==> config.mk <==
export PLATFORM = ihp-sg13g2
export DESIGN_NAME = key_search_ctrl
export DESIGN_NICKNAME = d
export VERILOG_FILES = /design/src/rtl/key_search_pkg.sv /design/src/rtl/flopr_en.sv /design/src/rtl/stage_watchdog.sv /design/src/rtl/key_search_ctrl.sv
export SDC_FILE = /design/constraint.sdc
export NUM_CORES = 1
export LEC_CHECK = 0
export BUFFER_PORTS_ARGS = -buffer_cell sg13g2_buf_2
export CORE_MARGIN = 20
export CORE_UTILIZATION = 50
export DETAILED_ROUTE_END_ITERATION = 12
export GPL_ROUTABILITY_DRIVEN = 0
export PLACE_DENSITY = 0.76
export SYNTH_ARGS = -nofsm -noshare
export SYNTH_HDL_FRONTEND = slang
export SYNTH_HIERARCHICAL = 1
export SYNTH_SLANG_ARGS = --single-unit
==> constraint.sdc <==
create_clock -name clk -period 1.5 [get_ports clk]
set_input_delay 0.15 -clock clk [delete_from_list [all_inputs] [get_ports clk]]
set_output_delay 0.15 -clock clk [all_outputs]
set_load 0.05 [all_outputs]
==> src/rtl/key_search_pkg.sv <==
// Shared definitions for the RC4 key-search scheduler: FSM state codes and S-RAM owner codes.
package key_search_pkg;

    typedef logic [3:0] state_t;

    localparam state_t S_IDLE      = 4'd0;
    localparam state_t S_LOAD_KEY  = 4'd1;
    localparam state_t S_INIT      = 4'd2;
    localparam state_t S_W_INIT    = 4'd3;
    localparam state_t S_SHUF      = 4'd4;
    localparam state_t S_W_SHUF    = 4'd5;
    localparam state_t S_DEC       = 4'd6;
    localparam state_t S_W_DEC     = 4'd7;
    localparam state_t S_CHK       = 4'd8;
    localparam state_t S_W_CHK     = 4'd9;
    localparam state_t S_NEXT_KEY  = 4'd10;
    localparam state_t S_FOUND     = 4'd11;
    localparam state_t S_EXHAUSTED = 4'd12;
    localparam state_t S_ERROR     = 4'd13;

    localparam logic [1:0] MEM_INIT = 2'd0;
    localparam logic [1:0] MEM_SHUF = 2'd1;
    localparam logic [1:0] MEM_DEC  = 2'd2;
    localparam logic [1:0] MEM_NONE = 2'd3;

    function automatic logic is_wait(input state_t s);
        return (s == S_W_INIT) || (s == S_W_SHUF) || (s == S_W_DEC) || (s == S_W_CHK);
    endfunction

    // States in which start is honoured and the search is not running.
    function automatic logic is_parked(input state_t s);
        return (s == S_IDLE) || (s == S_FOUND) || (s == S_EXHAUSTED) || (s == S_ERROR);
    endfunction

endpackage

==> src/rtl/flopr_en.sv <==
// Resettable register with synchronous clear and enable; clear wins over enable.
module flopr_en #(
    parameter int              W       = 8,
    parameter logic [W-1:0]    RST_VAL = '0
) (
    input  logic         clk,
    input  logic         reset,
    input  logic         en,
    input  logic         clr,
    input  logic [W-1:0] d,
    output logic [W-1:0] q
);

    always_ff @(posedge clk or posedge reset) begin
        if (reset)
            q <= RST_VAL;
        else if (clr)
            q <= RST_VAL;
        else if (en)
            q <= d;
    end

endmodule

==> src/rtl/stage_watchdog.sv <==
// Per-stage down-counter: reloaded by each stage launch, expires after TIMEOUT_CYCLES-1 wait cycles
// so the FSM lands in ERROR exactly TIMEOUT_CYCLES cycles after the launch pulse.
module stage_watchdog #(
    parameter int TIMEOUT_CYCLES = 4096
) (
    input  logic clk,
    input  logic reset,
    input  logic load,
    input  logic count,
    output logic expired
);

    localparam int            CW       = $clog2(TIMEOUT_CYCLES + 1);
    localparam logic [CW-1:0] LOAD_VAL = CW'(TIMEOUT_CYCLES - 1);

    logic [CW-1:0] r_cnt;

    always_ff @(posedge clk or posedge reset) begin
        if (reset)
            r_cnt <= '0;
        else if (load)
            r_cnt <= LOAD_VAL;
        else if (count && (r_cnt != '0))
            r_cnt <= r_cnt - CW'(1);
    end

    assign expired = count && (r_cnt == CW'(1));

endmodule

==> src/rtl/key_search_ctrl.sv <==
// RC4 key-search scheduler: sequences init/shuffle/decrypt/check per key and owns the S-RAM select.
// Optional per-stage watchdog enabled by defining KEY_SEARCH_TIMEOUT_EN.
module key_search_ctrl
    import key_search_pkg::*;
#(
    parameter int                    KEY_WIDTH      = 24,
    parameter logic [KEY_WIDTH-1:0]  KEY_START      = 24'h000000,
    parameter logic [KEY_WIDTH-1:0]  KEY_MAX        = 24'h3FFFFF,
    parameter int                    TIMEOUT_CYCLES = 4096
) (
    input  logic                 clk,
    input  logic                 reset,
    input  logic                 start,
    output logic [KEY_WIDTH-1:0] secret_key,
    output logic                 init_start,
    input  logic                 init_finished,
    output logic                 shuffle_start,
    input  logic                 shuffle_finished,
    output logic                 decrypt_start,
    input  logic                 decrypt_finished,
    output logic                 check_start,
    input  logic                 check_finished,
    input  logic                 check_pass,
    output logic [1:0]           mem_sel,
    output logic                 busy,
    output logic                 found,
    output logic                 exhausted,
    output logic                 err
);

    // The watchdog reloads with TIMEOUT_CYCLES-1 and expires on reaching 1, so it needs at least 2.
    if (TIMEOUT_CYCLES < 2) begin : g_bad_timeout
        $error("key_search_ctrl: TIMEOUT_CYCLES must be at least 2");
    end

    state_t r_state;
    state_t w_next;
    logic   w_launch;
    logic   w_key_clr;
    logic   w_key_en;
    logic   w_at_max;
    logic   w_expired;

    assign w_at_max  = (secret_key == KEY_MAX);
    assign w_key_clr = (r_state == S_LOAD_KEY);
    assign w_key_en  = (r_state == S_NEXT_KEY);
    assign w_launch  = (r_state == S_INIT) || (r_state == S_SHUF) ||
                       (r_state == S_DEC)  || (r_state == S_CHK);

    flopr_en #(
        .W       (KEY_WIDTH),
        .RST_VAL (KEY_START)
    ) u_key (
        .clk   (clk),
        .reset (reset),
        .en    (w_key_en),
        .clr   (w_key_clr),
        .d     (secret_key + KEY_WIDTH'(1)),
        .q     (secret_key)
    );

`ifdef KEY_SEARCH_TIMEOUT_EN
    stage_watchdog #(
        .TIMEOUT_CYCLES (TIMEOUT_CYCLES)
    ) u_wdog (
        .clk     (clk),
        .reset   (reset),
        .load    (w_launch),
        .count   (is_wait(r_state)),
        .expired (w_expired)
    );
    assign err = (r_state == S_ERROR);
`else
    assign w_expired = 1'b0;
    assign err       = 1'b0;
`endif

    always_comb begin
        w_next = r_state;
        case (r_state)
            S_IDLE, S_FOUND, S_EXHAUSTED, S_ERROR: if (start) w_next = S_LOAD_KEY;
            S_LOAD_KEY: w_next = S_INIT;
            S_INIT:     w_next = S_W_INIT;
            S_W_INIT:   if (init_finished) w_next = S_SHUF;
            S_SHUF:     w_next = S_W_SHUF;
            S_W_SHUF:   if (shuffle_finished) w_next = S_DEC;
            S_DEC:      w_next = S_W_DEC;
            S_W_DEC:    if (decrypt_finished) w_next = S_CHK;
            S_CHK:      w_next = S_W_CHK;
            // An accept outranks a reject arriving in the same cycle.
            S_W_CHK: begin
                if (check_pass)
                    w_next = S_FOUND;
                else if (check_finished)
                    w_next = w_at_max ? S_EXHAUSTED : S_NEXT_KEY;
            end
            S_NEXT_KEY: w_next = S_INIT;
            default:    w_next = S_IDLE;
        endcase
        // A stage that completes on the expiry cycle still advances normally.
        if (w_expired && (w_next == r_state))
            w_next = S_ERROR;
    end

    always_ff @(posedge clk or posedge reset) begin
        if (reset)
            r_state <= S_IDLE;
        else
            r_state <= w_next;
    end

    always_comb begin
        mem_sel = MEM_NONE;
        case (r_state)
            S_INIT, S_W_INIT: mem_sel = MEM_INIT;
            S_SHUF, S_W_SHUF: mem_sel = MEM_SHUF;
            S_DEC,  S_W_DEC:  mem_sel = MEM_DEC;
            default:          mem_sel = MEM_NONE;
        endcase
    end

    assign init_start    = (r_state == S_INIT);
    assign shuffle_start = (r_state == S_SHUF);
    assign decrypt_start = (r_state == S_DEC);
    assign check_start   = (r_state == S_CHK);
    assign busy          = !is_parked(r_state) && (r_state != S_LOAD_KEY);
    assign found         = (r_state == S_FOUND);
    assign exhausted     = (r_state == S_EXHAUSTED);

endmodule

=== After elaboration in Yosys (flattened, before gate mapping) ===
Cells that the tools add are included.

* Output and inout bits: 34
* Memory bits (read-only): 0
* Memories kept: 0
* Register bits after elaboration: 28
* Input port bits: 8
* Bits in writable memories: 0
* Bits in latches: 0
* Word-level logic and storage cells: 47

* Bitwise operators: 0
* Reductions and logical operators: 13
* Order comparisons: 0
* Muxes and demuxes: 11
* Shift-type cells: 0
* Div/mod/pow operators: 0
* Equal/unequal tests: 20
* Multipliers: 0
* $add $sub $neg: 1

{| class="wikitable"
|+ Operator list
! operator !! count
|-
| 24-bit two-way mux || 2
|-
| 4-bit one-hot mux with 10 select lines || 1
|-
| 24-bit by 1-bit adder with 24-bit output, second input constant || 1
|-
| 24-bit by 22-bit equality test with 1-bit output, second input constant || 1
|-
| 4-bit equality test, second input constant || 6
|-
| 4-bit two-way mux || 6
|-
| 4-bit by 3-bit equality test with 1-bit output, second input constant || 4
|-
| 4-bit by 2-bit equality test with 1-bit output, second input constant || 2
|-
| 2-bit inequality test, second input constant || 4
|-
| 2-bit OR reduction || 4
|-
| 2-bit one-hot mux with 3 select lines || 1
|-
| 5-bit AND reduction || 1
|-
| 4-bit by 1-bit equality test with 1-bit output, second input constant || 1
|-
| 4-bit logical NOT || 1
|-
| 4-bit by 1-bit inequality test with 1-bit output, second input constant || 1
|-
| 4-bit OR reduction || 1
|-
| 1-bit logical OR || 3
|-
| 3-bit two-way mux || 1
|-
| 3-bit inequality test, second input constant || 1
|-
| 2-bit nonzero test || 1
|-
| 1-bit logical AND || 1
|-
| 1-bit logical NOT || 1
|}

=== Depth between registers and ports, before layout ===
Gate-level depths: netlist (run 1).

* Depth in word-level cells: 6
* Mapped depth: 8
* Gate-level depth less buffers: 7

=== By module ===
Netlist (run 1), hierarchy kept.

{| class="wikitable"
|+ Modules (own cells, without submodules)
! module !! area an instance (um2) !! times used !! cells each !! sequential area each (um2)
|-
| flopr_en || 2155.5 || 1 || 104 || 1175.7
|-
| key_search_ctrl || 1458.7 || 1 || 128 || 196.0
|}

=== Worst setup path after synthesis (run 1) ===
Ideal clock, no wire load.

* Path type: register -> register
* From: reg u_key.q[1]
* To: reg u_key.q[19]
* Setup time: 124 ps
* Stages on the path, launching flop included: 9
* Required time: 1376 ps
* Arrival time: 1485 ps
* Buffers on the path: 1
* Path slack: -109 ps
* Period minus slack after synthesis: 1609 ps
* Cells stage by stage: dfrbpq_1 -> and4_1 -> buf_4 -> nand4_1 -> nor4_2 -> nand4_1 -> xnor2_1 -> nand2_2 -> a21oi_2

* Longest elaborated chain between the ends: 3

{| class="wikitable"
|+ Ends and longest elaborated chain
! item !! RTL line !! source
|-
| start: declaration || flopr_en.sv:11 || <nowiki>output logic [W-1:0] q</nowiki>
|-
| start signal: assignment || flopr_en.sv:16 || <nowiki>q <= RST_VAL;</nowiki>
|-
| start signal: assignment || flopr_en.sv:18 || <nowiki>q <= RST_VAL;</nowiki>
|-
| start signal: assignment || flopr_en.sv:20 || <nowiki>q <= d;</nowiki>
|-
| 24-bit by 1-bit adder with 24-bit output || key_search_ctrl.sv:58 || <nowiki>.d (secret_key + KEY_WIDTH'(1)),</nowiki>
|-
| 24-bit two-way mux || flopr_en.sv:19 || <nowiki>else if (en)</nowiki>
|-
| 24-bit two-way mux || flopr_en.sv:17 || <nowiki>else if (clr)</nowiki>
|}

Every way passes these cells. The select of a mux whose other input is x is not followed.
A chain may end at the register's enable or synchronous reset.

=== Final worst setup path (run 1) ===
Ends and elaborated chain as after synthesis.

==> summary.md, run 1 <==
| Metric | Value |
|---|---|
| CORE AREA | approximately 6700 um^2 |
| N_diodes | 0 |
| Die Area | 15600 um^2 |
| Max-fanout violation count | 0 |
| Total grt overflow | 0 |
| CTS Root Cell | buf_4 |
| Resize count post-CTS | 0 |
| Area post-placement | between 3000 and 4000 um^2 |
| Fmax achieved | 0.715 GHz |
| CP arrival | between 1000 and 1500 ps |
| Hold Fails Final Rpt | 0 |
| Most common cell in the netlist | dfrbpq_1 |
| Nets | a little over 300 |
| Share of layout cells above drive strength 1 | 0.320 |
| Slew HR | 0.885 |
| Ranking of synthesized cells by area | dfrbpq_1 38%, a21oi_2 8.0%, xnor2_1 6.8% |
| Vias in the first global route | approximately 1800 |
| CTS H-tree lvls | 2 |
| Die Height | approximately 130 um |
| Top cells by count, synth | 28 x dfrbpq_1, 26 x nand2b_1, 20 x a21oi_2, 20 x nand2_2, 18 x nand2_1 |
| DRC errors left | 0 |
| Yosys top cell by area | dfrbpq_1 |
| Hold WC Path Type | in2reg |
| Wire per inst | approximately 22 um |
| Multi-input gate area | 1940 um^2 |
| Max Transition Viols Final | 0 |
| First drt pass iteration count | 4 |
| TritonCTS clock tree | done |
| Largest net degree at the start of global routing | 9 |
| Die width | between 100 and 150 um |
| Commonest register cell after synthesis | dfrbpq_1 |
| Critical Path Fanout Max | 6 |
| Port Buffers | 40 |
| Final wirelength | 6.60 mm |
| DP HPWL | between 5 and 6 mm |
| Initial antenna violation count | 0 |
| Max rail drop VDD | about 4900 uV |
| Metal4 routed WL | 102 um |
| Syn-to-layout area delta | 12.6% |
| Syn Std Cell Area | about 3600 um^2 |
| DRT iter0 DRCs | 31 |
| Final min period | around 1400 ps |
| Sequential-to-total area share from yosys stat | 0.380 |
| Via count | approximately 1700 |
| Post-synth cell types | 27 |
| Measured slew at the worst slew-check pin | between 200 and 300 ps |
| Data required time of the critical path | 1580 ps |
| Initial Util | 0.539 |
| Vias per std cell | 5.81 |
| Post-route ant nets | 0 |
| I/O Pins | 42 |
| Max-cap violation count | 0 |
| GRT Overall Usage | 0.0594 |
| First-pass GRT wire length | 10.7 mm |
| Top Metal Used | Metal4 |
| Row Count | 21 |
| Hold Slack | about 150 ps |
| Cts bufs inserted | 5 |
| P_leak | between 0.15 and 0.2 uW |
| Metal3 wire len | 2.93 mm |
| Final Cell Area | 4070 um^2 |
| Routed length on Metal2 | 3.56 mm |
| Yosys top cell area share | 0.380 |
| Cts-stage hold buffer count | 0 |
| Maximum buffer depth of the clock tree | 2 |
| Synth Warn # | 4 |
| Latest clock arrival within the worst-skew pair | roughly 200 ps |
| Pwr Density | approximately 560 nW/um^2 |
| # clock sinks | 28 |
| Final period utilization | 0.933 |
| Critical path class | reg2reg |
| Syn nets | 240 |
| Storage cell area | 1380 um^2 |
| Setup crit start kind | flip-flop |
| Final Skew | around 4.9 ps |
| Status | completed |
| Final Setup Violations | 0 |
| Post-Synthesis Cells | about 230 |
| Setup crit end kind | flip-flop |
| Tap Count | 0 |
| Filler cells | ~390 |
| Post-Syn Area per Cell | ~16 um^2 |
| Seq cells post-synth | 28 |
| CTS clk-pin slew, worst paths | approximately 50 ps |
==> registers in the layout (all words and copies together) (netlist names) <==
register  flops
u_key/q      24
r_state       4
==> critical path, stage by stage (launching register included) <==
cell	delay (ps)
dfrbpq_2	220
and4_1	200
nand4_1	180
nor4_2	190
nand4_1	190
xnor2_1	160
nand2_2	80
a21oi_2	60
==> through the flow <==
stage,setup TNS (ps),std cells,util,worst slack [ps],total power [uW]
final,0,297,0.607,101,2260
after global routing,-12.5,297,0.607,-12.5,2380
after CTS,0,296,0.606,19.6,2260
after detailed placement,-32.5,285,0.588,-32.5,1960
after global placement,0,285,0.588,108,1960
after floorplan,0,232,-,16.1,1770
==> area by class of cell <==
type | instances | area share
Clock buffer | 8 | 0.0232
Inverter | 8 | 0.0107
Multi-Input combinational cell | 180 | 0.477
Sequential cell | 28 | 0.339
Tie cell | 1 | 0.00178
Timing Repair Buffer | 72 | 0.148
==> path summary, 6_finish.rpt <==
check / start / end / slack (ps) / depth (start not counted)
setup / recovery: u_key/q[1] / u_key/q[19] / 100 / 7
hold / removal: decrypt_finished / r_state[3] / 150 / 3
setup reg to reg: u_key/q[1] / u_key/q[19] / 100 / 7
hold reg to reg: u_key/q[2] / u_key/q[2] / 350 / 2
max in group asynchronous: reset / u_key/q[20] / 860 / 4
min in group asynchronous: reset / r_state[3] / 240 / 2
==> kinds of logic after synthesis <==
group / synth area share
flops: 0.380
other cells: 0.00201
simple gates: 0.313
compound gates: 0.129
buf+inv: 0.0808
xor+xnor: 0.0964
==> per-layer routing <==
layer,track usage,up-vias
Metal5,0,-
Metal4,0,0
Metal3,0.0930,16
Metal2,0.152,777
Metal1,-,932
==> layout by cell type (no fill, tap or decap), types with 7 or more instances in the layout <==
cell type  instances
nor2_1             8
nand2b_1          26
dfrbpq_1          24
a21oi_2           20
buf_1             31
nand2_2           20
xnor2_1           17
a21oi_1            7
nand2_1           18
xor2_1             7
nand4_1            9
inv_1              8
buf_2             44
nand3_1            9
nor3_1            14
==> power breakdown <==
part,internal [uW],total (uW),switching [uW]
clock network,146,303,157
registers,1090,1150,57.4
logic,267,804,537
total,1510,2260,751
==> repair_timing <==
item	CTS	global route
pin swaps	1	1
endpoints found under the hold margin	0	0
setup endpoints to repair	1	5
setup buffers	3	1
Note: power is estimated with default switching activity, not from simulation.
==> run 2: changes to the inputs <==
--- a/config.mk
+++ b/config.mk
@@ -11,6 +11,7 @@
 export DETAILED_ROUTE_END_ITERATION = 12
 export GPL_ROUTABILITY_DRIVEN = 0
 export PLACE_DENSITY = 0.76
+export RECOVER_POWER = 100
 export SYNTH_ARGS = -nofsm -noshare
 export SYNTH_HDL_FRONTEND = slang
 export SYNTH_HIERARCHICAL = 1
==> run 2 against run 1 <==
  * Hold slack worse by 1.4 ps
  * Final cell count unchanged
  * Utilization down 1.8 points
  * Die area unchanged
  * Clock power about the same
  * Power down 2.0%
  * First-iteration DRC count up 3.2%
  * Combinational power down 5.5%
  * Maximum frequency up 0.11%
==> summary.md, run 2 (synthesis gave the netlist of run 1 again) <==
| Metric | Value |
|---|---|
| Status | completed |
| Fmax achieved | between 0.7 and 0.8 GHz |
| CTS H-tree lvls | 2 |
| Final Setup Violations | 0 |
| Routed length on Metal2 | roughly 3.5 mm |
| Row Count | 21 |
| Reg2reg path depth | 7 |
| Leading cell type in the layout, fill and taps excluded | buf_1 |
| Hold Slack | approximately 150 ps |
| CP dominant cell by count | nand4_1 |
| Nets | about 300 |
| TritonCTS clock tree | done |
| Share of layout cells above drive strength 1 | 0.165 |
| Final period utilization | 0.932 |
| Post-route ant nets | 0 |
| Data required time of the critical path | 1580 ps |
| Resize count post-CTS | 0 |
| RR Endpoint | u_key/q[19] |
| Top Family by Delay on Critical Path | simple AND/OR/NAND/NOR gates |
| Hold Fails Final Rpt | 0 |
| Max-cap violation count | 0 |
| Maximum buffer depth of the clock tree | 2 |
| First drt pass iteration count | 4 |
| Biggest regs | u_key/q (24), r_state (4) |
| Largest net degree at the start of global routing | 9 |
| Via count | between 1500 and 2000 |
| Cts bufs inserted | 5 |
| Port Buffers | 40 |
| R2R Path Start | u_key/q[1] |
| Setup TNS Final | 0 ps |
| Multi-input gate area | around 1900 um^2 |
| Final min period | roughly 1400 ps |
| Setup crit end kind | flip-flop |
| I/O Pins | 42 |
| Pwr Density | 561 nW/um^2 |
| Metal4 routed WL | ~76 um |
| Crit path buf inv count | 0 |
| P_sw | about 730 uW |
| Sequential share of power | 0.520 |
| Critical Path Fanout Max | 6 |
| CP arrival | about 1500 ps |
| Max-fanout violation count | 0 |
| First-pass GRT wire length | 10.7 mm |
| CTS Root Cell | buf_4 |
| Slew HR | 0.885 |
| Worst Hold Depth | 3 |
| Metal3 wire len | 2.93 mm |
| Max rail drop VDD | roughly 4400 uV |
| Measured slew at the worst slew-check pin | around 290 ps |
| N_diodes | 0 |
| GRT Overall Usage | 0.0594 |
| Setup crit start kind | flip-flop |
| Critical path class | reg2reg |
| Filler cells | between 400 and 500 |
| Final Skew | 3.23 ps |
| Hold Crit Start | decrypt_finished |
| Finished Core Util | 0.589 |
| Largest reg by FF count | u_key/q |
| Slowest cell on the critical path | dfrbpq_2 |
| CP Cell Sequence | and4_1 > nand4_1 > nor4_2 > nand4_1 > xnor2_1 > nand2_2 > a21oi_1 |
| Syn-to-layout area delta | 9.24% |
| Final wirelength | roughly 6.5 mm |
| Clock power share | 0.136 |
| Latest clock arrival within the worst-skew pair | around 200 ps |
| Critical Path Max Stage Delay | between 200 and 250 ps |
| Vias per std cell | 5.86 |
| CTS clk-pin slew, worst paths | around 50 ps |
| Commonest cells after routing, fill and taps aside | 66 x buf_1, 26 x nand2b_1, 24 x dfrbpq_1, 19 x nand2_1, 19 x nand2_2 |
| DRT iter0 DRCs | 32 |
| Initial Util | 0.539 |
| Tap Count | 0 |
| Die Height | between 100 and 150 um |
| DP HPWL | roughly 5.2 mm |
| CORE AREA | ~6700 um^2 |
| Comb pwr share | 0.344 |
| Largest register FFs | 24 |
| Sw Ratio | 0.331 |
| Reg2reg setup slack | 100 ps |
| Initial antenna violation count | 0 |
| # clock sinks | 28 |
| Hold WC Path Type | in2reg |
| Vias in the first global route | approximately 1800 |
| Total grt overflow | 0 |
| Storage cell area | roughly 1400 um^2 |
| Max Transition Viols Final | 0 |
| DRC errors left | 0 |
| Die Area | between 15000 and 20000 um^2 |
| Hold Path Sink | r_state[3] |
| Internal power | about 1500 uW |
| P_leak | between 0.15 and 0.2 uW |
| Die width | roughly 130 um |
| Wire per inst | approximately 22 um |
[run 2: what timing repair did]
action                     in CTS  in global routing
hold buffers                    0                  0
setup endpoints to repair       1                  5
hold endpoints to repair        0                  0
setup buffers                   3                  1
pin swaps                       1                  1
[run 2: how the worst max path moves through the flow]
stage | startpoint | to | slack [ps] | cells after the start
floorplan | u_key/q[1] | u_key/q[23] | 20 | 8
global placement | u_key/q[1] | u_key/q[19] | 110 | 7
detailed placement | u_key/q[1] | u_key/q[19] | -30 | 7
CTS | u_key/q[1] | u_key/q[19] | 20 | 7
global route | u_key/q[1] | u_key/q[21] | -10 | 8
finish | u_key/q[1] | u_key/q[19] | 100 | 7
[run 2: power by group through the flow]
stage / registers [uW] / logic, uW / clock network, uW
floorplan: 1160 / 613 / 0
CTS: 1150 / 802 / 311
global route: 1160 / 838 / 339
finish: 1150 / 760 / 301
detailed placement: 1160 / 798 / 0
global placement: 1160 / 798 / 0
[run 2: final cells by class]
cell class                 count  share of cell area
sequential                    28               0.349
timing repair buffer          72               0.136
clock buffer                   8              0.0239
tie                            1             0.00184
multi-input combinational    180               0.477
inverter                       8              0.0110
[run 2: worst register-to-register path, stage delays in order, from the launching register on]
cell      delay, ps
dfrbpq_2        220
and4_1          200
nand4_1         180
nor4_2          190
nand4_1         200
xnor2_1         160
nand2_2          70
a21oi_1          60
[run 2: stage by stage]
| stage | setup slack (ps) | total power [uW] | cells | cell area [um^2] |
|---|---|---|---|---|
| after floorplan | 16.1 | 1770 | 232 | 3620 |
| after global placement | 108 | 1960 | 285 | 3950 |
| after detailed placement | -32.5 | 1960 | 285 | 3950 |
| after CTS | 19.6 | 2260 | 296 | 4060 |
| after global routing | -11.4 | 2330 | 297 | 3950 |
| final | 102 | 2210 | 297 | 3950 |
[run 2: layer usage]
layer,vias to the layer above,GRT usage,share of wire
Metal1,935,-,-
Metal3,16,0.0930,0.45
Metal4,0,0,0.012
Metal5,-,0,0
Metal2,789,0.152,0.54
==> run 3: changes to the inputs <==
--- a/config.mk
+++ b/config.mk
@@ -12,6 +12,7 @@
 export GPL_ROUTABILITY_DRIVEN = 0
 export PLACE_DENSITY = 0.76
 export RECOVER_POWER = 100
+export SETUP_SLACK_MARGIN = 0.4
 export SYNTH_ARGS = -nofsm -noshare
 export SYNTH_HDL_FRONTEND = slang
 export SYNTH_HIERARCHICAL = 1
==> run 3 against run 2 <==
  * Sequential power about the same
  * Utilization increased by 6.8 points
  * First-iteration DRC count increased by 130%
  * Die area unchanged
  * Non-clock buffer count increased by 30
  * Sequential cell count unchanged
  * Highest routed layer is now Metal5
==> summary.md, run 3 (synthesis gave the netlist of run 1 again) <==
| Metric | Value |
|---|---|
| Place WS | -7.69 ps |
| Nets | 334 |
| Syn-to-layout area delta | 21.8% |
| Multi-input gate area | 1990 um^2 |
| Final worst slack | between 150 and 200 ps |
| Final wirelength | ~7.3 mm |
| Post-route ant nets | 0 |
| Measured slew at the worst slew-check pin | about 250 ps |
| Status | completed |
| Final Power | ~2500 uW |
| P_leak | between 0.15 and 0.2 uW |
| CP arrival | around 1400 ps |
| Via count | 1869 |
| Maximum buffer depth of the clock tree | 2 |
| RSZ-0062 raised after global routing | yes |
| Cts bufs inserted | 5 |
| Setup crit start kind | flip-flop |
| Die Area | 15600 um^2 |
| Cells after DPL | ~290 |
| TritonCTS clock tree | done |
| First-pass GRT wire length | about 11 mm |
| Final Skew | between 2 and 2.5 ps |
| CORE AREA | roughly 6700 um^2 |
| First drt pass iteration count | 4 |
| Storage cell area | approximately 1400 um^2 |
| Data required time of the critical path | about 1600 ps |
| Critical Path Fanout Max | 6 |
| Total grt overflow | 0 |
| Initial Util | 0.539 |
| Filler cells | approximately 370 |
| Pwr Density | about 560 nW/um^2 |
| Largest reg by FF count | u_key/q |
| Largest net degree at the start of global routing | 9 |
| Commonest cells after routing, fill and taps aside | 81 x buf_1, 26 x nand2b_1, 22 x nand2_2, 19 x a21oi_2, 19 x dfrbpq_1 |
| Slew HR | 0.900 |
| Max Transition Viols Final | 0 |
| Final period utilization | 0.891 |
| I/O Pins | 42 |
| DRT iter0 DRCs | between 70 and 80 |
| Leading cell type in the layout, fill and taps excluded | buf_1 |
| Die width | between 100 and 150 um |
| DP HPWL | approximately 5.2 mm |
| Tap Count | 0 |
| Row Count | 21 |
| Critical path class | reg2reg |
| N_diodes | 0 |
| CTS clk-pin slew, worst paths | approximately 50 ps |
| Port Buffers | 40 |
| Share of layout cells above drive strength 1 | 0.278 |
| # clock sinks | 28 |
| CTS H-tree lvls | 2 |
| Final Setup Violations | 0 |
| Hold Fails Final Rpt | 0 |
| Finished Layout Cells | ~330 |
| Vias in the first global route | 1857 |
| Final min period | ~1300 ps |
| Largest register FFs | 24 |
| Biggest regs | u_key/q (24), r_state (4) |
| Hold WC Path Type | in2reg |
| Max rail drop VDD | between 8000 and 9000 uV |
| Vias per std cell | 5.72 |
| Die Height | approximately 130 um |
| Max-fanout violation count | 0 |
| Setup crit end kind | flip-flop |
| Latest clock arrival within the worst-skew pair | roughly 200 ps |
| Reg2reg path depth | 6 |
| DRC errors left | 0 |
| Max-cap violation count | 0 |
| Wire per inst | between 20 and 25 um |
| Setup TNS Final | 0 ps |
| GRT Overall Usage | 0.0629 |
| CTS Root Cell | buf_4 |
| Worst Hold Depth | 3 |
| Initial antenna violation count | 0 |
| Fmax achieved | about 0.75 GHz |
==> run 3: critical path: stages (launching register included) <==
cell           delay (ps)
dfrbpq_2              230
nand2_2                80
nor3_1                240
dlygate4sd2_1         330
buf_1                 180
nand2b_1              110
a21oi_2                60
==> run 3: layout make-up <==
cell class / instances / area share
Timing Repair Buffer: 102 / 0.198
Sequential cell: 28 / 0.315
Multi-Input combinational cell: 180 / 0.453
Tie cell: 1 / 0.00165
Inverter: 8 / 0.0107
Clock buffer: 8 / 0.0214
==> run 3: path summary, 6_finish.rpt <==
check / start / to / slack (ps)
max: r_state[3] / u_key/q[2] / 160
min in group asynchronous: reset / r_state[3] / 260
min: decrypt_finished / r_state[3] / 160
max in group asynchronous: reset / u_key/q[13] / 870
min reg2reg: u_key/q[19] / u_key/q[19] / 350
max reg2reg: r_state[3] / u_key/q[2] / 160
==> run 3: layer usage <==
metal   vias to the layer above  wire, um  GRT usage  share of wire
Metal5                        -        20          0         0.0027
Metal4                        3       128          0          0.017
Metal2                      842      4020      0.161           0.55
Metal3                       34      3180     0.0984           0.43
Metal1                      990         -          -              -
==> run 3: where the power goes <==
| part | total (uW) | switching [uW] | internal, uW |
|---|---|---|---|
| sequential | 1140 | 39.7 | 1100 |
| clock | 298 | 152 | 146 |
| combinational | 1040 | 646 | 395 |
| total | 2480 | 838 | 1640 |
==> run 3: through the flow <==
step | util | hold slack, ps | instance area [um^2]
final | 0.657 | 161 | 4400
after floorplan | - | 276 | 3660
after detailed placement | 0.595 | 330 | 3990
after global placement | 0.595 | 326 | 3990
after CTS | 0.654 | 157 | 4390
after global routing | 0.657 | 153 | 4400
==> run 3: timing repair <==
action                                 CTS  global route
setup buffers                           24            10
pin swaps                               10            13
gates cloned                             0             0
hold buffers                             0             0
setup endpoints to repair               31            33
resized for setup                       29            21
endpoints found under the hold margin    0             0
